===== config.mk =====
export PLATFORM = ihp-sg13g2
export DESIGN_NAME = lsu_arbiter
export DESIGN_NICKNAME = d
export VERILOG_FILES = /design/src/rtl/lsu_arbiter.sv
export SDC_FILE = /design/constraint.sdc
export NUM_CORES = 1
export LEC_CHECK = 0
export ABC_AREA = 1
export BUFFER_PORTS_ARGS = -buffer_cell sg13g2_buf_2
export CAP_MARGIN = 20
export CORE_AREA = 20 20 83 86
export DETAILED_ROUTE_END_ITERATION = 12
export DIE_AREA = 0 0 103 106
export GPL_ROUTABILITY_DRIVEN = 0
export GPL_TIMING_DRIVEN = 0
export MAX_ROUTING_LAYER = Metal4
export PLACE_DENSITY = 0.67
export RECOVER_POWER = 100
export SLEW_MARGIN = 10
export SYNTH_ARGS = -nofsm -noshare
export SYNTH_HDL_FRONTEND = slang
export SYNTH_SLANG_ARGS = --single-unit

===== constraint.sdc =====
create_clock -name clk -period 0.8 [get_ports clk]
set_input_delay 0.16 -clock clk [delete_from_list [all_inputs] [get_ports clk]]
set_output_delay 0.16 -clock clk [all_outputs]
set_load 0.05 [all_outputs]

===== src/rtl/lsu_arbiter.sv =====
// Arbitrates the shared 16-bit LSU between fetch and data ports, tracks the owner of the
// in-flight transaction and routes done pulses back. Define LSU_ARB_RR_EN for round-robin.
module lsu_arbiter (
  input  logic        clk,
  input  logic        a_rst,
  input  logic        f_req,
  input  logic [15:0] f_addr,
  output logic        f_ack,
  output logic        f_done,
  input  logic        d_req,
  input  logic [15:0] d_addr,
  input  logic [15:0] d_data,
  input  logic        d_width,
  input  logic        d_cmd,
  input  logic        d_lock,
  output logic        d_ack,
  output logic        d_done,
  output logic [15:0] lsu_rq_addr,
  output logic        lsu_rq_wr_addr,
  output logic [15:0] lsu_rq_data,
  output logic        lsu_rq_width,
  output logic        lsu_rq_cmd,
  output logic        lsu_rq_t_id,
  output logic        lsu_rq_start,
  input  logic        lsu_rq_ack,
  input  logic        mem_rdy,
  input  logic        mem_bus_assert,
  input  logic        lsu_t_id
);

  typedef enum logic [1:0] {IDLE, OWN_F, OWN_D, LOCK_D} state_t;

  state_t state_q, state_d;
  logic   last_grant_q, last_grant_d;  // 1 = data port granted last
  logic   f_elig, d_elig;
  logic   sel_fetch, sel_data;
  logic   complete;

  always_comb begin
    f_elig = f_req & (state_q != LOCK_D) & ~a_rst;
    d_elig = d_req & ~a_rst;
`ifdef LSU_ARB_RR_EN
    if (f_elig & d_elig) sel_fetch = last_grant_q;
    else                 sel_fetch = f_elig;
`else
    sel_fetch = f_elig & ~d_elig;
`endif
    sel_data = d_elig & ~sel_fetch;
  end

`ifndef LSU_ARB_RR_EN
  logic unused_last_grant;
  assign unused_last_grant = last_grant_q;
`endif

  // With no data selection the mux rests on the fetch port, including during reset.
  assign lsu_rq_start   = f_elig | d_elig;
  assign lsu_rq_addr    = sel_data ? d_addr : f_addr;
  assign lsu_rq_data    = sel_data ? d_data : 16'h0000;
  assign lsu_rq_width   = sel_data ? d_width : 1'b1;
  assign lsu_rq_cmd     = sel_data & d_cmd;
  assign lsu_rq_t_id    = sel_data;
  assign lsu_rq_wr_addr = 1'b1;

  assign f_ack = lsu_rq_ack & sel_fetch;
  assign d_ack = lsu_rq_ack & sel_data;

  // A transaction still on the bus after reset belongs to nobody: IDLE suppresses its done.
  assign complete = mem_rdy & mem_bus_assert & (state_q != IDLE) & ~a_rst;
  assign f_done   = complete & ~lsu_t_id;
  assign d_done   = complete & lsu_t_id;

  always_comb begin
    state_d      = state_q;
    last_grant_d = last_grant_q;
    if (f_ack) begin
      state_d      = OWN_F;
      last_grant_d = 1'b0;
    end else if (d_ack) begin
      state_d      = d_lock ? LOCK_D : OWN_D;
      last_grant_d = 1'b1;
    end else if (complete && (state_q != LOCK_D)) begin
      state_d = IDLE;
    end
  end

  always_ff @(posedge clk or posedge a_rst) begin
    if (a_rst) begin
      state_q      <= IDLE;
      last_grant_q <= 1'b1;
    end else begin
      state_q      <= state_d;
      last_grant_q <= last_grant_d;
    end
  end

endmodule


===== ihp-sg13g2_excerpts/config.mk =====
# From ihp-sg13g2/config.mk (excerpt)
# The design's config.mk overrides what is set with ?=.
export DONT_USE_CELLS += \
sg13g2_lgcp_1 \
sg13g2_sighold \
sg13g2_slgcp_1 \
sg13g2_dfrbp_2
export IO_PLACER_V ?= Metal2
export IO_PLACER_H ?= Metal3
export MIN_ROUTING_LAYER    ?= Metal2
export MAX_ROUTING_LAYER    ?= Metal5

===== ihp-sg13g2_excerpts/tech.lef =====
# From ihp-sg13g2/lef/sg13g2_tech.lef (excerpt)
LAYER Metal2
  TYPE ROUTING ;
  DIRECTION VERTICAL ;
  PITCH 0.48 ;
  WIDTH 0.20 ;
END Metal2
LAYER Metal3
  TYPE ROUTING ;
  DIRECTION HORIZONTAL ;
  PITCH 0.42 ;
  WIDTH 0.20 ;
END Metal3
LAYER Metal4
  TYPE ROUTING ;
  DIRECTION VERTICAL ;
  PITCH 0.48 ;
  WIDTH 0.20 ;
END Metal4
LAYER Metal5
  TYPE ROUTING ;
  DIRECTION HORIZONTAL ;
  PITCH 0.42 ;
  WIDTH 0.20 ;
END Metal5
# From ihp-sg13g2/lef/sg13g2_stdcell.lef (excerpt)
SITE CoreSite
  CLASS CORE ;
  SIZE 0.48 BY 3.78 ;
END CoreSite

===== ihp-sg13g2_excerpts/setRC.tcl =====
# From ihp-sg13g2/setRC.tcl (excerpt)
# Resistance in kohm and capacitance in pF, per um of wire. Final timing uses extracted values instead.
set_layer_rc -layer Metal2 -resistance 2.53519E-03 -capacitance 1.69121E-04
set_layer_rc -layer Metal3 -resistance 1.54329E-03 -capacitance 1.82832E-04
set_layer_rc -layer Metal4 -resistance 6.31424E-04 -capacitance 1.66454E-04
set_layer_rc -layer Metal5 -resistance 6.84051E-04 -capacitance 8.57431E-05
set_wire_rc -signal -resistance 2.07259E-03 -capacitance 1.73072E-04
set_wire_rc -clock -resistance 2.48603E-03 -capacitance 1.44812E-04

===== ihp-sg13g2_excerpts/cells.lib =====
/* An excerpt, not the whole library; the values are those that the flow read. Cells: for some kinds
   of gate, the type with the most total area after synthesis. Some cells of the worst setup path
   after synthesis are included. Delay tables are given for some arcs of that path. Everything else
   is left out. */
/* ihp-sg13g2/lib/sg13g2_stdcell_typ_1p20V_25C.lib */
library (sg13g2_stdcell_typ_1p20V_25C) {
  delay_model : table_lookup;
  capacitive_load_unit (1,pf);
  leakage_power_unit : "1pW";
  time_unit : "1ns";
  voltage_unit : "1V";
  input_threshold_pct_fall : 50;
  input_threshold_pct_rise : 50;
  nom_temperature : 25;
  nom_voltage : 1.2;
  output_threshold_pct_fall : 50;
  output_threshold_pct_rise : 50;
  slew_lower_threshold_pct_fall : 20;
  slew_lower_threshold_pct_rise : 20;
  slew_upper_threshold_pct_fall : 80;
  slew_upper_threshold_pct_rise : 80;
  operating_conditions (sg13g2_stdcell_typ_1p20V_25C) {
    process : 1;
    temperature : 25;
    voltage : 1.2;
  }
  lu_table_template (TIMING_DELAY_7x7ds1) {
    variable_1 : input_net_transition;
    variable_2 : total_output_net_capacitance;
  }
  cell (sg13g2_buf_8) {
    area : 23.5872;
    cell_leakage_power : 692.69;
    pin (X) {
      direction : "output";
      function : "A";
      max_capacitance : 2.4;
      timing () {
        related_pin : "A";
        timing_sense : positive_unate;
        timing_type : combinational;
        cell_fall (TIMING_DELAY_7x7ds1) {
          index_1 ("0.0186, 0.0966, 0.174, 0.3294, 0.6408, 1.263, 2.5074");
          index_2 ("0.001, 0.1872, 0.312, 0.5184, 0.864, 1.44, 2.4");
          values ( \
            "0.0630408, 0.128584, 0.164302, 0.222447, 0.319423, 0.480942, 0.749679", \
            "0.100198, 0.166951, 0.202729, 0.260967, 0.357986, 0.519298, 0.787991", \
            "0.124937, 0.193854, 0.229647, 0.287936, 0.384826, 0.546217, 0.814808", \
            "0.160674, 0.234479, 0.270332, 0.328381, 0.425315, 0.58644, 0.855168", \
            "0.209615, 0.292884, 0.329405, 0.386781, 0.483137, 0.643491, 0.912004", \
            "0.270826, 0.368124, 0.405768, 0.465241, 0.5607, 0.720198, 0.98756", \
            "0.347584, 0.465706, 0.509064, 0.569767, 0.666411, 0.82741, 1.09411" \
          );
        }
      }
    }
    pin (A) {
      direction : "input";
      capacitance : 0.00856578;
    }
  }
  cell (sg13g2_dfrbpq_1) {
    area : 48.9888;
    cell_leakage_power : 510.516;
    pin (Q) {
      direction : "output";
      function : "IQ";
      max_capacitance : 0.3;
    }
    pin (CLK) {
      direction : "input";
      capacitance : 0.00276968;
    }
    pin (D) {
      direction : "input";
      capacitance : 0.00141962;
    }
    pin (RESET_B) {
      direction : "input";
      capacitance : 0.00508666;
    }
    ff (IQ,IQN) {
      clear : "RESET_B'";
      clocked_on : "CLK";
      next_state : "D";
    }
  }
  cell (sg13g2_inv_4) {
    area : 10.8864;
    pin (Y) {
      direction : "output";
      function : "!(A)";
      max_capacitance : 1.2;
      timing () {
        related_pin : "A";
        timing_sense : negative_unate;
        timing_type : combinational;
        cell_rise (TIMING_DELAY_7x7ds1) {
          index_1 ("0.0186, 0.0966, 0.174, 0.3294, 0.6408, 1.263, 2.5074");
          index_2 ("0.001, 0.0936, 0.156, 0.2592, 0.432, 0.72, 1.2");
          values ( \
            "0.01671, 0.0844096, 0.127816, 0.19952, 0.319393, 0.519524, 0.852236", \
            "0.031066, 0.126824, 0.17191, 0.243966, 0.363921, 0.563875, 0.897199", \
            "0.0379709, 0.16034, 0.210845, 0.285806, 0.406411, 0.6062, 0.939507", \
            "0.0459545, 0.212193, 0.275806, 0.363018, 0.491678, 0.694287, 1.02737", \
            "0.0547583, 0.287164, 0.373185, 0.487323, 0.642389, 0.864387, 1.20605", \
            "0.0626853, 0.384039, 0.507319, 0.662527, 0.868879, 1.14411, 1.53181", \
            "0.0663318, 0.503964, 0.678712, 0.903827, 1.19042, 1.56368, 2.05668" \
          );
        }
      }
    }
    pin (A) {
      direction : "input";
      capacitance : 0.0112211;
    }
  }
  cell (sg13g2_mux2_1) {
    area : 18.144;
    cell_leakage_power : 246.339;
    pin (X) {
      direction : "output";
      function : "(!S*A0)+(S*A1)";
      max_capacitance : 0.3;
    }
    pin (A0) {
      direction : "input";
      capacitance : 0.00278055;
    }
    pin (A1) {
      direction : "input";
      capacitance : 0.00288461;
    }
    pin (S) {
      direction : "input";
      capacitance : 0.00505031;
    }
  }
  cell (sg13g2_nand2_1) {
    area : 7.2576;
    cell_leakage_power : 81.2456;
    pin (Y) {
      direction : "output";
      function : "!(A*B)";
      max_capacitance : 0.3;
    }
    pin (A) {
      direction : "input";
      capacitance : 0.00288593;
    }
    pin (B) {
      direction : "input";
      capacitance : 0.00297812;
    }
  }
  cell (sg13g2_nor2b_1) {
    area : 9.072;
    cell_leakage_power : 130.258;
    pin (Y) {
      direction : "output";
      function : "!(A+!B_N)";
      max_capacitance : 0.3;
    }
    pin (A) {
      direction : "input";
      capacitance : 0.00292348;
    }
    pin (B_N) {
      direction : "input";
      capacitance : 0.00226593;
    }
  }
}

Cells and area after synthesis, for the excerpt's cell types:

Instances and area
* mux2_1: count 16, total area 290.3 um^2
* nor2b_1: count 18, total area 163.3 um^2
* dfrbpq_1: count 2, total area 98.0 um^2
* buf_8: count 3, total area 70.8 um^2
* nand2_1: count 7, total area 50.8 um^2
* inv_4: count 1, total area 10.9 um^2
* other types (12): count 21, total area 188.7 um^2
* all cells: count 68, total area 872.7 um^2

Cell delays on the worst setup path before layout:

Ideal clock, no wire load.

* kind: input to output
* arrival at the input port: 0.1600 ns

Arc by arc
* inv_4: pins A->Y, edge in and out fall->rise, input slew 0.0000 ns, fanout 3, output load 0.0159 pF, cell delay 0.0231 ns
* nand2_2: pins A->Y, edge in and out rise->fall, input slew 0.0206 ns, fanout 1, output load 0.0084 pF, cell delay 0.0447 ns
* buf_8: pins A->X, edge in and out fall->fall, input slew 0.0377 ns, fanout 8, output load 0.0615 pF, cell delay 0.0935 ns
* buf_2: pins A->X, edge in and out fall->fall, input slew 0.0388 ns, fanout 10, output load 0.0285 pF, cell delay 0.1076 ns
* nor2b_1: pins A->Y, edge in and out fall->rise, input slew 0.0559 ns, fanout 1, output load 0.0500 pF, cell delay 0.3385 ns

* arrival time: 0.7674 ns
* required time: 0.6400 ns
* slack: -0.1274 ns

==> results.md <==
- The run finished, with violations left.
- The checks that failed: negative setup slack.
- The number of core rows is 16.
- The clock arrives with 0.002150 ns of skew.
- The worst-case reg-to-reg path depth is 6.
- The number of global-route vias before repair was 922.
- At the worst endpoint, the arrival time is 0.79 ns.
- By instance count, the cell type seen most on the critical path is sg13g2_buf_16.
- The endpoint of the most critical register-to-register path is state_q[0].
- The filler cell count in the final layout is 160.
- The post-layout worst setup margin is -0.1534 ns.
- After synthesis, flip-flops and latches occupy 11.23% of the total area.
- In the routed layout, each cell is associated on average with a via count of 4.630.
- The largest voltage drop on the vdd net is 4767 µV.
- For this run, the number of Yosys warnings is 1.
- CTS placed an instance of sg13g2_buf_2 at the clock tree root.
- The worst setup timing slack at the placement stage is -0.4082 ns.
- The static power due to leakage is 106.0 nW.
- Compared with the post-synthesis result, the final layout area differs by 224.1%.
- Subtracting the final worst setup slack from the clock period gives 0.9534 ns.
- The longest clock path from root to sink contains 2 buffers.
- The number of instances in the synthesized netlist is 68.
- After detailed routing, the number of remaining DRC violations is 0.
- The highest routed metal layer is Metal4.
- The routed wire length is 6292 µm.
- The worst-margin pin slew is 0.1011 ns.
- The synthesized area per cell is 12.83 µm².
- Once the floorplan was initialized, standard cells occupied 23.12% of the core.
- The height of the chip is 106 µm.
- The number of flip-flops in the largest register is 2.
- The clock-pin slew on the worst setup and hold paths is 0.02 ns.
- For this run, the slowest stage of the critical path takes 0.11 ns.
- The register with the highest flop count is state_q.
- The remaining antenna violation count is 0.
- The number of stages on the worst hold path is 3.
- The flop and latch count out of synthesis is 2.
- In this run the number of H-tree levels came out at 1.
- The worst endpoint required time is 0.64 ns.
- The achievable clock frequency is 1049 MHz.
- The final-report hold violation count is 0.
- Pin placement for this block handled 100 I/O pins.
- The tightest min-delay check is of the in -> reg type.
- The pin count of the biggest net entering global routing is 9.
- At the later pin of the worst-skew pair, clock insertion delay measures 0.13 ns.
- Setup repair after global routing could not meet its margin everywhere.
- Of the available clock period, the critical path in the final layout requires 119.2%.
- The startpoint identified for the worst hold timing path is lsu_rq_ack.
- Input and output buffers added on the ports amount to 98.
- The combined area of all synthesized cells is 872.7 µm².
- The number of CTS-inserted buffers is 3.
- For this block, wires on Metal2 add up to 3053 µm.
- After detailed routing, the average wire length per cell comes to 33.29 µm.
- The endpoint type of the worst setup path is an output pin.
- Synthesis instantiated 18 different standard cells from the library.
- The first global-routing pass estimated 8517 µm of wire.
- The startpoint type of the worst setup path is an input pin.
- The design draws 1.118 mW.
- The relative max-transition margin is 95.97%.
- The max-fanout violation count is 0.
- Setup violations remaining at the end of the flow were counted as 37.
- The core outline area is 0.003774 mm².
- The final core area utilization is 74.95%.
- The net count of the finished layout is 250.
- In this run the worst path has a maximum fanout of 7.
- The total Metal3 wirelength after detailed routing is 3143 µm.
- The routed length on Metal4 is 95 µm.
- When the netlist entered floorplanning its net count stood at 127.
- The full die area is 0.01092 mm².
- The area taken by flip-flops and latches is 101.6 µm².
- The slowest stage cell on the critical path is sg13g2_buf_8.
- The number of maximum-capacitance violations is 0.
- The starting DRC count in detailed routing is 45.
- The endpoint with the worst hold slack is state_q[1].
- The signal on the critical path passes through buf_16, inv_8, nand2_2, buf_8, buf_16, buf_16, buf_2, nor2b_2, buf_8.
- The reg-to-reg critical path startpoint is state_q[1].
- The CTS tree is built.
- The max-slew violation total from the final report is 0.
- The horizontal die dimension is 103 µm.
- Of the cells placed in the final design, the portion with a size suffix greater than 1 is 84.13%.
- The detailed-router iteration count before antenna repair is 4.
- The largest registers in the layout are state_q: 2 flops.
- The via total after detailed routing is 875.
- The detailed placement HPWL is 4252 µm.
- The TritonCTS sink count is 2.
- The tap cell count is 0.
- The number of antenna violations at the first check in global routing is 0.
- The global router's overall resource usage is 10.81%.
- The antenna diode instance count is 0.
- The multi-input combinational cells in the finished layout cover a total of 747.5 µm².
- Dividing total power by cell area gives a power density of 395.4 mW/mm².
- Global routing finished with a remaining overflow of 0.
- The worst setup path is of the in -> out kind.
- The flop-to-flop setup slack is 0.04 ns.
==> worst max-delay path by stage <==
stage | start | end | slack (ns)
after floorplan | a_rst | lsu_rq_data[10] | -0.13
after global placement | a_rst | lsu_rq_addr[10] | -0.17
after detailed placement | a_rst | lsu_rq_addr[13] | -0.41
after CTS | a_rst | lsu_rq_addr[9] | -0.14
after global routing | a_rst | lsu_rq_data[0] | -0.18
final | a_rst | lsu_rq_data[0] | -0.15
==> synth_stat cells <==
cell,instances,area (µm²)
sg13g2_nand2b_1,1,9.072
sg13g2_dfrbpq_1,2,97.98
sg13g2_nor2b_2,2,25.40
sg13g2_buf_8,3,70.76
sg13g2_buf_2,1,9.072
sg13g2_nor2b_1,18,163.3
sg13g2_nand2_2,2,21.77
sg13g2_mux2_1,16,290.3
sg13g2_or2_1,1,9.072
sg13g2_tiehi,1,7.258
sg13g2_inv_1,3,16.33
sg13g2_inv_8,1,18.14
sg13g2_inv_4,1,10.89
sg13g2_nor2_1,4,29.03
sg13g2_nand3_1,3,27.22
sg13g2_nand2_1,7,50.80
sg13g2_a21oi_1,1,9.072
sg13g2_buf_1,1,7.258
==> worst max-delay path: cells and delay by family <==
| kind | cells | cell delay [ns] |
|---|---|---|
| buf+inv | 7 | 0.51 |
| simple gates | 2 | 0.12 |
==> per-layer routing <==
layer	vias to the layer above	global-route usage [%]
Metal5	-	-
Metal4	0	0
Metal3	20	12.61
Metal2	398	19.13
Metal1	457	-
==> cells in the final DEF, fill, tap and decap left out <==
master / Yosys / layout
sg13g2_a21oi_1: 1 / 1
sg13g2_buf_1: 1 / 13
sg13g2_buf_16: 0 / 5
sg13g2_buf_2: 1 / 63
sg13g2_buf_4: 0 / 4
sg13g2_buf_8: 3 / 41
sg13g2_dfrbpq_2: 0 / 2
sg13g2_inv_1: 3 / 2
sg13g2_inv_2: 0 / 1
sg13g2_inv_8: 1 / 2
sg13g2_mux2_1: 16 / 4
sg13g2_mux2_2: 0 / 12
sg13g2_nand2_1: 7 / 3
sg13g2_nand2_2: 2 / 6
sg13g2_nand2b_1: 1 / 1
sg13g2_nand3_1: 3 / 3
sg13g2_nor2_1: 4 / 1
sg13g2_nor2_2: 0 / 3
sg13g2_nor2b_2: 2 / 20
sg13g2_or2_1: 1 / 1
sg13g2_tiehi: 1 / 1
==> timing repair <==
item                                    4_1_cts  5_1_grt
hold endpoints to repair                      0        0
pin swaps                                     1        4
cloned                                        0        0
gates resized for setup                     108        9
hold buffers                                  0        0
setup buffers                                13        6
endpoints found under the setup margin       39       42
==> area by class of cell <==
class	count	share of cell area [%]
Buffer	5	4.618
Sequential cell	2	3.592
Clock buffer	3	0.9622
Timing Repair Buffer	118	62.22
Tie cell	1	0.2566
Multi-Input combinational cell	55	26.43
Inverter	5	1.924
==> cell families (layout without fill, tap and decap cells) <==
group                  count (synthesis)  count (layout)  synth area share (%)
AOI/OAI and AO/OA                      1               1                 1.040
buffers and inverters                 10             131                 15.18
DFF                                    2               2                 11.23
muxes                                 16              16                 33.26
other                                  1               1                0.8316
and+or+nand+nor                       38              38                 38.46
==> stage by stage <==
step,instances,TNS [ns],area (µm²),hold WS [ns]
after floorplan,68,-1.274,929.0,0.2739
after global placement,166,-4.142,1818,0.2925
after detailed placement,169,-8.540,1840,0.2936
after CTS,185,-3.223,2756,0.2263
after global routing,189,-4.944,2829,0.2315
final,189,-3.878,2829,0.2278
==> power breakdown <==
part	switching, mW	internal [mW]
logic	0.376	0.460
clock network	0.0345	0.0726
registers	0.00987	0.166
total	0.420	0.698
No activity file was read; power rests on OpenSTA's default activity.
